<file path="src/rtl/group_tx.sv">
// Transmit end of the group stream: accepts wide words from a ready/valid source and
// emits them one GROUP_SIZE-item group per cycle on data/valid/avail, for num_iters iterations.
module group_tx #(
  parameter int GROUP_SIZE              = 4,
  parameter int DATA_WIDTH              = 8,
  parameter int WORD_GROUPS             = 4,
  parameter int LOG_WORD_GROUPS         = 2,
  parameter int LOG_MAX_ITERS           = 16,
  parameter int LOG_MAX_GROUPS_PER_ITER = 16
) (
  input  logic                                             clk,
  input  logic                                             rst,
  input  logic                                             configure,
  input  logic [LOG_MAX_ITERS-1:0]                         num_iters,
  input  logic [LOG_MAX_GROUPS_PER_ITER-1:0]               num_groups_per_iter,
  input  logic [WORD_GROUPS*GROUP_SIZE*DATA_WIDTH-1:0]     word_in,
  input  logic                                             word_valid_in,
  output logic                                             word_ready_out,
  output logic [GROUP_SIZE*DATA_WIDTH-1:0]                 data_out,
  output logic                                             valid_out,
  input  logic                                             avail_in,
  output logic                                             done_out
);

  localparam int GW = GROUP_SIZE * DATA_WIDTH;

  typedef enum logic [1:0] {
    IDLE  = 2'd0,
    FETCH = 2'd1,
    SEND  = 2'd2
  } state_t;

  state_t                               r_state, w_state;
  logic [LOG_MAX_ITERS-1:0]             r_iter_cnt, w_iter_cnt;
  logic [LOG_MAX_GROUPS_PER_ITER-1:0]   r_grp_cnt, w_grp_cnt;
  logic [LOG_MAX_GROUPS_PER_ITER-1:0]   r_grp_reload, w_grp_reload;
  logic [LOG_WORD_GROUPS-1:0]           r_grp_idx, w_grp_idx;
  logic [WORD_GROUPS-1:0][GW-1:0]       r_word, w_word;
  logic [GW-1:0]                        r_data, w_data;
  logic                                 r_valid, w_valid;
  logic                                 r_done, w_done;
  logic                                 w_last_grp, w_last_iter, w_last_in_word;

  assign w_last_grp     = (r_grp_cnt == LOG_MAX_GROUPS_PER_ITER'(1));
  assign w_last_iter    = (r_iter_cnt == LOG_MAX_ITERS'(1));
  assign w_last_in_word = (r_grp_idx == LOG_WORD_GROUPS'(WORD_GROUPS - 1));

  always_ff @(posedge clk) begin
    if (!rst) begin
      r_state      <= IDLE;
      r_iter_cnt   <= '0;
      r_grp_cnt    <= '0;
      r_grp_reload <= '0;
      r_grp_idx    <= '0;
      r_word       <= '0;
      r_data       <= '0;
      r_valid      <= 1'b0;
      r_done       <= 1'b0;
    end else begin
      r_state      <= w_state;
      r_iter_cnt   <= w_iter_cnt;
      r_grp_cnt    <= w_grp_cnt;
      r_grp_reload <= w_grp_reload;
      r_grp_idx    <= w_grp_idx;
      r_word       <= w_word;
      r_data       <= w_data;
      r_valid      <= w_valid;
      r_done       <= w_done;
    end
  end

  always_comb begin
    w_state      = r_state;
    w_iter_cnt   = r_iter_cnt;
    w_grp_cnt    = r_grp_cnt;
    w_grp_reload = r_grp_reload;
    w_grp_idx    = r_grp_idx;
    w_word       = r_word;
    w_data       = r_data;
    w_valid      = 1'b0;
    w_done       = 1'b0;

    if (configure) begin
      w_iter_cnt   = num_iters;
      w_grp_cnt    = num_groups_per_iter;
      w_grp_reload = num_groups_per_iter;
      w_grp_idx    = '0;
      // Zero counts are trapped here so the decrements below can never wrap.
      if (num_iters == '0 || num_groups_per_iter == '0) begin
        w_state = IDLE;
        w_done  = 1'b1;
      end else begin
        w_state = FETCH;
      end
    end else begin
      case (r_state)
        FETCH: begin
          if (word_valid_in) begin
            w_word    = word_in;
            w_grp_idx = '0;
            w_state   = SEND;
          end
        end
        SEND: begin
          if (avail_in) begin
            w_data  = r_word[r_grp_idx];
            w_valid = 1'b1;
            if (w_last_grp && w_last_iter) begin
              w_state = IDLE;
              w_done  = 1'b1;
            end else if (w_last_grp) begin
              // Next iteration restarts at group 0 of a fresh word.
              w_iter_cnt = r_iter_cnt - LOG_MAX_ITERS'(1);
              w_grp_cnt  = r_grp_reload;
              w_state    = FETCH;
            end else begin
              w_grp_cnt = r_grp_cnt - LOG_MAX_GROUPS_PER_ITER'(1);
              if (w_last_in_word) begin
                w_state = FETCH;
              end else begin
                w_grp_idx = r_grp_idx + LOG_WORD_GROUPS'(1);
              end
            end
          end
        end
        default: ;
      endcase
    end
  end

  assign word_ready_out = (r_state == FETCH);
  assign data_out       = r_data;
  assign valid_out      = r_valid;
  assign done_out       = r_done;

endmodule
</file>
<file path="config.mk">
export PLATFORM = asap7
export DESIGN_NAME = group_tx
export DESIGN_NICKNAME = d
export VERILOG_FILES = /design/src/rtl/group_tx.sv
export SDC_FILE = /design/constraint.sdc
export NUM_CORES = 1
export LEC_CHECK = 0
export BUFFER_PORTS_ARGS = -buffer_cell BUFx2_ASAP7_75t_R
export CAP_MARGIN = 40
export CORE_UTILIZATION = 30
export CORNER = BC
export CTS_BUF_LIST = BUFx16f_ASAP7_75t_R
export DETAILED_ROUTE_END_ITERATION = 10
export HOLD_SLACK_MARGIN = 2.0
export PLACE_DENSITY = 0.53
export SETUP_SLACK_MARGIN = 40.0
export SYNTH_ARGS = -nofsm -noshare
export SYNTH_HDL_FRONTEND = slang
export SYNTH_SLANG_ARGS = --single-unit
</file>
<file path="constraint.sdc">
# times in ps, capacitances in fF
create_clock -name clk -period 310 [get_ports clk]
set_input_delay 15.5 -clock clk [delete_from_list [all_inputs] [get_ports clk]]
set_output_delay 15.5 -clock clk [all_outputs]
set_load 5 [all_outputs]
</file>
==> results of run 1 <==
## critical path, delay by kind of cell (launching register included)
kind,cells,cell delay [ps]
flip-flops,1,52
buffers and inverters,2,44
AO/OA/AOI/OAI,2,41
AND/OR/NAND/NOR,4,118
## area by class of cell
class | count | area, sq um
sequential | 214 | 62.43
timing repair buffer | 625 | 46.76
clock buffer | 15 | 4.811
tap | 166 | 4.841
inverter | 112 | 4.928
clock inverter | 7 | 0.3645
multi-input combinational | 766 | 78.73
fill | 2533 | 303.0
## kinds of logic after synthesis
kind of cell,Yosys count
AO/OA/AOI/OAI,407
AND/OR/NAND/NOR,346
flip-flops,214
buffers and inverters,216
XOR/XNOR,13
## power groups by stage
stage	registers (mW)	logic (mW)	clock network, mW
4_1_cts	1.15	0.439	0.851
2_1_floorplan	1.18	0.291	0
3_5_place_dp	1.18	0.362	0
6_report	1.15	0.469	0.835
5_1_grt	1.15	0.491	0.880
3_3_place_gp	1.18	0.361	0
## repair_timing
| item | 4_1_cts | 5_1_grt |
|---|---|---|
| endpoints found under the setup margin | 0 | 33 |
| hold endpoints to repair | 173 | 62 |
| hold buffers | 301 | 101 |
| gates resized for setup | 0 | 5 |
## worst paths after layout
path | end | depth (start not counted)
min reg2reg | r_grp_reload[2] | 2
min | r_grp_cnt[15] | 4
max | r_grp_cnt[3] | 8
max reg2reg | r_grp_cnt[3] | 8
## metrics by stage
step	instances	util (%)	hold WS [ps]
final	1905	40.10	3.741
after global routing	1905	40.10	2.156
after CTS	1803	38.58	-22.09
after detailed placement	1480	33.22	35.38
after global placement	1478	33.14	34.82
after floorplan	1196	-	20.36
## registers in the layout, summed over array words and instances, names as in the netlist
| signal | count |
|---|---|
| r_grp_cnt | 16 |
| data_out | 32 |
| valid_out | 1 |
| r_word | 128 |
| done_out | 1 |
| r_state | 2 |
| r_grp_reload | 16 |
| r_iter_cnt | 16 |
| r_grp_idx | 2 |
## routing by layer
metal,GRT usage (%),vias up
M2,19.50,7093
M3,14.66,643
M5,1.872,0
M4,2.372,129
M6,0,0
M1,-,5238
M7,0,-
## cell usage in the layout, fill, tap and decap left out, drive strengths merged, types with 2 or more instances in the layout
master	count
BUF	640
OA211	218
DFFHQN	214
NAND2	178
INV	119
AO21	95
OR2	47
OAI21	34
AND2	31
AND3	24
AOI21	20
NOR2	19
OA21	15
OR3	14
XNOR2	12
AO32	12
AND4	11
AND5	9
OR5	6
OR4	6
AO221	4
AOI211	2
AOI221	2
OA31	2
AO22	2
==> run metrics, run 1 <==
pre-CTS WS=44.84 ps; class of the worst hold path=input pin to register; Layout area overhead=31.97%; max-cap violations=0; clock share of power=34.0%; DR top layer=M5; Final GP Congestion=0.5561; DR DRC count=0; Final Instance Area=202.9 sq um; DR WL/cell=2.145 um; post-synthesis xor/xnor area fraction=1.356%; Synth Flop Type=DFFHQNx1; hold path start=num_groups_per_iter[15]; Pins Over Slew Limit=0; M4 routed WL=354 um; # diodes=0; syn avg cell area=0.1285 sq um; drt first-iter violations=312; worst setup margin=46.20 ps; M3 Wirelength=1.829 mm; slowest cell delay on critical path=52 ps; clock latency on the worst-skew pair=55 ps; Cell Area, Placed=168.0 sq um; Pint=1.830 mW; Final setup violation count=0; setup bufs post-CTS=0; WP data arrival=315 ps; Sequential Power Share=46.9%; syn nets=1361; final critical-path required period=263.8 ps; Max VDD drop=4.733 mV; critical path startpoint=r_grp_cnt[12]; cell with the most instances after synthesis=OA211x2; combinational power share=19.1%; final hold vios=0; final net count=1898; largest family of logic cells by synthesized area=compound AO/OA/AOI/OAI gates; hpwl dp=2.611 mm; vias in the first global route=11957; crit-path cells=AND4x1 > AND5x2 > AND5x2 > AOI21x1 > BUFx6f > BUFx3 > AND2x2 > AO21x1; Mapped Cells=1196; total power=2.454 mW; GR Util All Layers=7.844%; Ports=200; CTS sink cnt=214; die area=606.9 sq um; Slew headroom=52.89%; aggregate global routing overflow=0; # rows=83; Adder-Cell Fraction of Synth Area=0%; first-pass GRT wire length=6.226 mm; clk buf depth=3; TNS Setup=0 ps; critical path startpoint category=register; Top cell by count, worst path=AND5x2; M2 Routed Length=1.745 mm; Synth Cell Area=153.7 sq um; leakage power=135.0 nW; commonest cells in the netlist=OA211x2, DFFHQNx1, NAND2x1; crit path max fanout=10; Req. time, crit path=361 ps; Detail Route Antenna Nets=0; slowest stage cell, crit path=DFFHQNx2; CTS H-tree depth=1; Clk Tree Root Cell=BUFx16f; Synth cell types=33; Synth area leaders=DFFHQNx1, OA211x2, NAND2x1; Pre-Repair DR Iteration Count=6; Die Span X=24.64 um; power density cells=12100 nW/um^2; status=finished clean; Worst Skew=6.141 ps; Worst-path clk slew=15 ps; cell taking the most area after synthesis=DFFHQNx1; Net Switching=0.6240 mW; via-per-instance ratio=6.878; Initial Utilization=30.39%; routed via count=13103; total CTS buffers=14; Routed Wire Length=4.086 mm; TritonCTS clock tree=built; final worst path period share=85.10%; Compound-Gate Fraction of Synth Area=29.38%; RSZ-0062 raised after global routing=no; Crit. End Element=register; IO Port Bufs=199; Die Ht=24.64 um; largest net degree at the start of global routing=73; Reg-to-Reg Start=r_grp_cnt[12]; sw frac=25.43%; Async SR Flop Fraction=0%; fmax=3791 MHz; share of the synthesized area in the top cell type=40.60%; Core Area=505.8 sq um; simple-gate share of the synthesized area=20.42%; Worst-Margin Slew=150.7 ps; sequential fraction of the synthesis area=40.60%; Synth Register Bits=214; share of layout cells above drive strength 1=56.30%; WS Path Type=register to register; r2r setup slk=46 ps; synth warn=1
No activity file was read; power rests on OpenSTA's default activity.
==> inputs of run 2 (changes only) <==
--- a/config.mk
+++ b/config.mk
@@ -12,7 +12,7 @@
 export CTS_BUF_LIST = BUFx16f_ASAP7_75t_R
 export DETAILED_ROUTE_END_ITERATION = 10
 export HOLD_SLACK_MARGIN = 2.0
-export PLACE_DENSITY = 0.53
+export PLACE_DENSITY = 0.52
 export SETUP_SLACK_MARGIN = 40.0
 export SYNTH_ARGS = -nofsm -noshare
 export SYNTH_HDL_FRONTEND = slang
==> constraint.sdc (replaced) <==
# times in ps, capacitances in fF
create_clock -name clk -period 250 [get_ports clk]
set_input_delay 12.5 -clock clk [delete_from_list [all_inputs] [get_ports clk]]
set_output_delay 12.5 -clock clk [all_outputs]
set_load 5 [all_outputs]
==> run metrics, run 2 (synthesized netlist as in run 1, its figures left out) <==
Max VDD drop=6.345 mV (was 4.733 mV); M3 Wirelength=1.989 mm (was 1.829 mm); CTS sink cnt=214 (unchanged); Detail Route Antenna Nets=0 (unchanged); Final setup violation count=8 (was 0); vias in the first global route=12092 (was 11957); Routed Wire Length=4.267 mm (was 4.086 mm); Slew headroom=24.32% (was 52.89%); commonest cells after routing, fill and taps aside=BUFx2, OA211x2, DFFHQNx1 (unchanged); share of layout cells above drive strength 1=58.80% (was 56.30%); # diodes=0 (unchanged); Pint=2.386 mW (was 1.830 mW); drt first-iter violations=175 (was 312); Pre-Repair DR Iteration Count=3 (was 6); Req. time, crit path=296 ps (was 361 ps); hold depth=4 (unchanged); total power=3.208 mW (was 2.454 mW); first-pass GRT wire length=6.228 mm (was 6.226 mm); class of the worst hold path=input pin to register (unchanged); final net count=1975 (was 1898); largest net degree at the start of global routing=82 (was 73); cell family with most CP delay=compound AO/OA/AOI/OAI gates (was simple AND/OR/NAND/NOR gates); hold path start=word_in[13] (was num_groups_per_iter[15]); via-per-instance ratio=6.863 (was 6.878); routed via count=13617 (was 13103); Die Ht=24.64 um (unchanged); Clk Tree Root Cell=BUFx16f (unchanged); total CTS buffers=14 (unchanged); Final Instance Area=211.3 sq um (was 202.9 sq um); final critical-path required period=254.5 ps (was 263.8 ps); IO Port Bufs=199 (unchanged); crit-path cells=BUFx24 > NAND2x1 > OA211x2 > AO21x1 > OA211x2 (was AND4x1 > AND5x2 > AND5x2 > AOI21x1 > BUFx6f > BUFx3 > AND2x2 > AO21x1); Final GP Congestion=0.5532 (was 0.5561); Worst-path clk slew=15 ps (about the same); CTS H-tree depth=1 (unchanged); Crit. End Element=register (unchanged); hold endpoint=r_word[13] (was r_grp_cnt[15]); Net Switching=0.8220 mW (was 0.6240 mW); WP data arrival=301 ps (was 315 ps); Layout area overhead=37.44% (was 31.97%); M4 routed WL=352 um (was 354 um); WS Path Type=register to register (unchanged); worst setup margin=-4.480 ps (was 46.20 ps); status=finished, violations left (was finished clean); clock latency on the worst-skew pair=56 ps (was 55 ps); DR DRC count=0 (unchanged); sw frac=25.62% (was 25.43%); final hold vios=0 (unchanged); combinational power share=20.1% (was 19.1%); Die Span X=24.64 um (unchanged); TritonCTS clock tree=built (unchanged); critical path startpoint category=register (unchanged); final hold slack=2.000 ps (was 3.741 ps); Ports=200 (unchanged); Worst-Margin Slew=242.2 ps (was 150.7 ps); max-cap violations=0 (unchanged); most common cell after layout, fill and taps aside=BUFx2 (unchanged); TNS Setup=-20.49 ps (was 0 ps); DR WL/cell=2.151 um (was 2.145 um); Initial Utilization=30.39% (unchanged); Sequential Power Share=44.2% (was 46.9%); die area=606.9 sq um (unchanged); GR Util All Layers=7.848% (was 7.844%); placed cell count=1499 (was 1480); DR top layer=M5 (unchanged); aggregate global routing overflow=0 (unchanged); Pins Over Slew Limit=0 (unchanged); Worst Skew=4.996 ps (was 6.141 ps); number of flip-flops in the largest register=128 (unchanged); fmax=3930 MHz (was 3791 MHz); r2r setup slk=-4 ps (was 46 ps); reg-to-reg critical path endpoint=data_out[7] (was r_grp_cnt[3]); clock share of power=35.7% (was 34.0%); slowest stage cell, crit path=DFFHQNx2 (unchanged); clk buf depth=3 (unchanged); violated checks=negative setup slack; hpwl dp=2.597 mm (was 2.611 mm); leakage power=142.8 nW (was 135.0 nW); final std cells w/o fill=1984 (was 1905); Buf/Inv on CP=1 (was 2); Reg-to-Reg Start=r_grp_idx[0] (was r_grp_cnt[12]); Core Area=505.8 sq um (unchanged); final worst path period share=101.8% (was 85.10%); Cell Area, Placed=170.2 sq um (was 168.0 sq um); WP depth=5 (was 8); Reg2Reg Depth=5 (was 8); RSZ-0062 raised after global routing=yes (was no); Most flops, register=r_word (unchanged); power density cells=15180 nW/um^2 (was 12100 nW/um^2); slowest cell delay on critical path=51 ps (was 52 ps); # rows=83 (unchanged); M2 Routed Length=1.772 mm (was 1.745 mm); crit path max fanout=81 (was 10); Top cell by count, worst path=OA211x2 (was AND5x2)
run 2: how the worst max path moves through the flow:
| stage | from | end |
|---|---|---|
| detailed placement | r_grp_cnt[5] | r_iter_cnt[7] |
| global placement | r_grp_cnt[5] | r_iter_cnt[7] |
| CTS | r_grp_cnt[12] | r_grp_cnt[9] |
| finish | r_grp_idx[0] | data_out[7] |
| global route | r_grp_idx[0] | data_out[11] |
| floorplan | r_grp_cnt[12] | r_iter_cnt[14] |
run 2: power by group through the flow:
stage | clock network [mW] | registers [mW] | logic [mW]
after floorplan | 0 | 1.46 | 0.363
after global placement | 0 | 1.46 | 0.469
after detailed placement | 0 | 1.46 | 0.468
after CTS | 1.16 | 1.42 | 0.589
after global routing | 1.19 | 1.42 | 0.672
final | 1.15 | 1.42 | 0.645
run 2: layout make-up:
cell class	instances	area, sq um
tap	166	4.841
inverter	112	4.928
sequential	214	62.43
multi-input combinational	771	79.80
clock buffer	17	5.453
clock inverter	7	0.4957
fill	2455	294.6
timing repair buffer	697	53.32
run 2: worst reg2reg max path, stage by stage, from the launching register on:
cell      delay, ps
DFFHQNx2         51
BUFx24           26
NAND2x1         113
OA211x2          25
AO21x1           12
OA211x2          18
run 2: timing repair:
item,CTS,global route
setup buffers,12,13
resized for setup,13,8
hold buffers,308,123
hold endpoints to repair,177,119
pin swaps,2,1
cloned,3,2
setup endpoints to repair,32,128
run 2: routing by layer:
| metal | vias to the layer above | GRT usage [%] |
|---|---|---|
| M2 | 7369 | 19.12 |
| M1 | 5402 | - |
| M4 | 129 | 1.972 |
| M3 | 717 | 15.27 |
| M5 | 0 | 1.905 |
| M7 | - | 0 |
| M6 | 0 | 0 |
run 2: through the flow:
stage | util, % | worst slack (ps)
after floorplan | - | 23.24
after global placement | 33.64 | 6.747
after detailed placement | 33.64 | 4.134
after CTS | 39.61 | 40.13
after global routing | 41.77 | 0.4135
final | 41.77 | -4.480
==> inputs of run 3 (changes only) <==
--- a/config.mk
+++ b/config.mk
@@ -7,12 +7,12 @@
 export LEC_CHECK = 0
 export BUFFER_PORTS_ARGS = -buffer_cell BUFx2_ASAP7_75t_R
 export CAP_MARGIN = 40
-export CORE_UTILIZATION = 30
+export CORE_UTILIZATION = 50
 export CORNER = BC
 export CTS_BUF_LIST = BUFx16f_ASAP7_75t_R
 export DETAILED_ROUTE_END_ITERATION = 10
 export HOLD_SLACK_MARGIN = 2.0
-export PLACE_DENSITY = 0.52
+export PLACE_DENSITY = 0.75
 export SETUP_SLACK_MARGIN = 40.0
 export SYNTH_ARGS = -nofsm -noshare
 export SYNTH_HDL_FRONTEND = slang
==> constraint.sdc (replaced) <==
# times in ps, capacitances in fF
create_clock -name clk -period 260 [get_ports clk]
set_input_delay 13 -clock clk [delete_from_list [all_inputs] [get_ports clk]]
set_output_delay 13 -clock clk [all_outputs]
set_load 1 [all_outputs]
==> run metrics, run 3 (synthesized netlist as in run 1, its figures left out) <==
status=finished clean (was finished, violations left); commonest cells after routing, fill and taps aside=BUFx2, OA211x2, DFFHQNx1 (unchanged); Multi-input gate area=79.69 sq um (was 79.80 sq um); vias in the first global route=12162 (was 12092); Worst-Margin Slew=160.7 ps (was 242.2 ps); class of the worst hold path=input pin to register (unchanged); Final setup violation count=0 (was 8); total power=2.853 mW (was 3.208 mW); # diodes=0 (unchanged); via-per-instance ratio=7.260 (was 6.863); IO Port Bufs=199 (unchanged); first-pass GRT wire length=6.011 mm (was 6.228 mm); total CTS buffers=13 (was 14); Core Area=302.3 sq um (was 505.8 sq um); Layout area overhead=31.47% (was 37.44%); Worst-path clk slew=14 ps (was 15 ps); die area=381.5 sq um (was 606.9 sq um); TritonCTS clock tree=built (unchanged); RSZ-0062 raised after global routing=no (was yes); crit-path cells=INVx1 > AND2x4 > NAND2x2 > OR2x6 > BUFx3 > BUFx10 > NAND2x1 > OA211x2 > BUFx2 (was BUFx24 > NAND2x1 > OA211x2 > AO21x1 > OA211x2); power density cells=14120 nW/um^2 (was 15180 nW/um^2); routed via count=13445 (was 13617); final net count=1885 (was 1975); slowest cell delay on critical path=39 ps (was 51 ps); Detail Route Antenna Nets=0 (unchanged); critical path startpoint category=register (unchanged); clk buf depth=3 (unchanged); Final GP Congestion=0.5454 (was 0.5532); leakage power=136.7 nW (was 142.8 nW); Pre-Repair DR Iteration Count=4 (was 3); # rows=64 (was 83); aggregate global routing overflow=0 (unchanged); clock latency on the worst-skew pair=52 ps (was 56 ps); Slew headroom=49.77% (was 24.32%); drt first-iter violations=378 (was 175); slowest stage cell, crit path=DFFHQNx1 (was DFFHQNx2); Routed Wire Length=4.012 mm (was 4.267 mm); Worst Skew=4.160 ps (was 4.996 ps); share of layout cells above drive strength 1=56.79% (was 58.80%); final critical-path required period=216.8 ps (was 254.5 ps); final hold vios=0 (unchanged); hpwl dp=2.327 mm (was 2.597 mm); WS Path Type=register to register (unchanged); Die Span X=19.53 um (was 24.64 um); Initial Utilization=50.84% (was 30.39%); Die Ht=19.53 um (was 24.64 um); TNS Setup=0 ps (was -20.49 ps); final worst path period share=83.39% (was 101.8%); number of flip-flops in the largest register=128 (unchanged); Crit. End Element=register (unchanged); CTS H-tree depth=1 (unchanged); Max VDD drop=5.947 mV (was 6.345 mV); sequential cell area=62.45 sq um (was 62.43 sq um); crit path max fanout=40 (was 81); fmax=4612 MHz (was 3930 MHz); Ports=200 (unchanged); GR Util All Layers=11.79% (was 7.848%); most common cell after layout, fill and taps aside=BUFx2 (unchanged); DR DRC count=0 (unchanged); # fillers=1353 (was 2455); DR WL/cell=2.166 um (was 2.151 um); Clk Tree Root Cell=BUFx16f (unchanged); largest net degree at the start of global routing=82 (unchanged); Req. time, crit path=303 ps (was 296 ps); Most flops, register=r_word (unchanged); CTS sink cnt=214 (unchanged); WP data arrival=260 ps (was 301 ps); Pins Over Slew Limit=0 (unchanged); max-cap violations=0 (unchanged)
## run 3: cell types whose count changed in the layout (fill, tap and decap cells not counted), sizes merged
cell	change
NOR2	-1
BUF	-90
INV	-1
OR2	-1
AOI21	+1
AO21	-1
AND4	-1
## run 3: final cells by class
class,instances,area share [%]
sequential,214,30.90
timing repair buffer,611,23.16
tap,128,1.847
clock buffer,13,2.063
inverter,112,2.439
multi-input combinational,768,39.43
clock inverter,6,0.1587
## run 3: worst max-delay path, delay by kind of cell, from the launching register on
kind	cells	cell delay (ps)
AND/OR/NAND/NOR	4	65
flip-flops	1	39
buffers and inverters	4	68
AO/OA/AOI/OAI	1	22
## run 3: where the power goes
part | total (mW) | switching [mW] | internal, mW
clock network | 0.901 | 0.436 | 0.465
registers | 1.37 | 0.0482 | 1.32
logic | 0.585 | 0.241 | 0.343
total | 2.85 | 0.726 | 2.13
## run 3: metal layers
| layer | share of wire [%] | global-route usage (%) | routed length (um) | up-vias |
|---|---|---|---|---|
| M4 | 11 | 2.911 | 429 | 121 |
| M3 | 50 | 24.53 | 2014 | 974 |
| M7 | 0 | 0 | 0 | - |
| M6 | 0 | 0 | 0 | 0 |
| M1 | - | - | - | 5213 |
| M2 | 35 | 26.97 | 1411 | 7137 |
| M5 | 3.9 | 2.763 | 156 | 0 |
## run 3: timing repair
action	CTS	global route
setup endpoints to repair	32	79
resized for setup	2	18
gates cloned	1	2
pin swaps	2	3
hold endpoints to repair	168	52
hold buffers	296	64
setup buffers	5	12
## run 3: worst paths after layout
kind                            cells past startpoint                to                     from  slack, ps
worst max-delay path                                9        r_word[90]               r_state[0]         43
worst min-delay path                                3  r_grp_reload[12]  num_groups_per_iter[12]          3
worst max register to register                      9        r_word[90]               r_state[0]         43
worst min register to register                      1    r_iter_cnt[11]           r_iter_cnt[11]         45
## run 3: stage by stage
step,setup WS [ps],instance area [sq um],instances,util [%],hold slack (ps)
after floorplan,33.16,153.7,1196,-,17.86
after global placement,18.49,168.3,1453,55.67,32.52
after detailed placement,15.67,168.3,1453,55.67,32.54
after CTS,39.83,195.0,1774,64.50,-19.19
after global routing,39.15,202.1,1852,66.85,1.612
final,43.18,202.1,1852,66.85,3.422
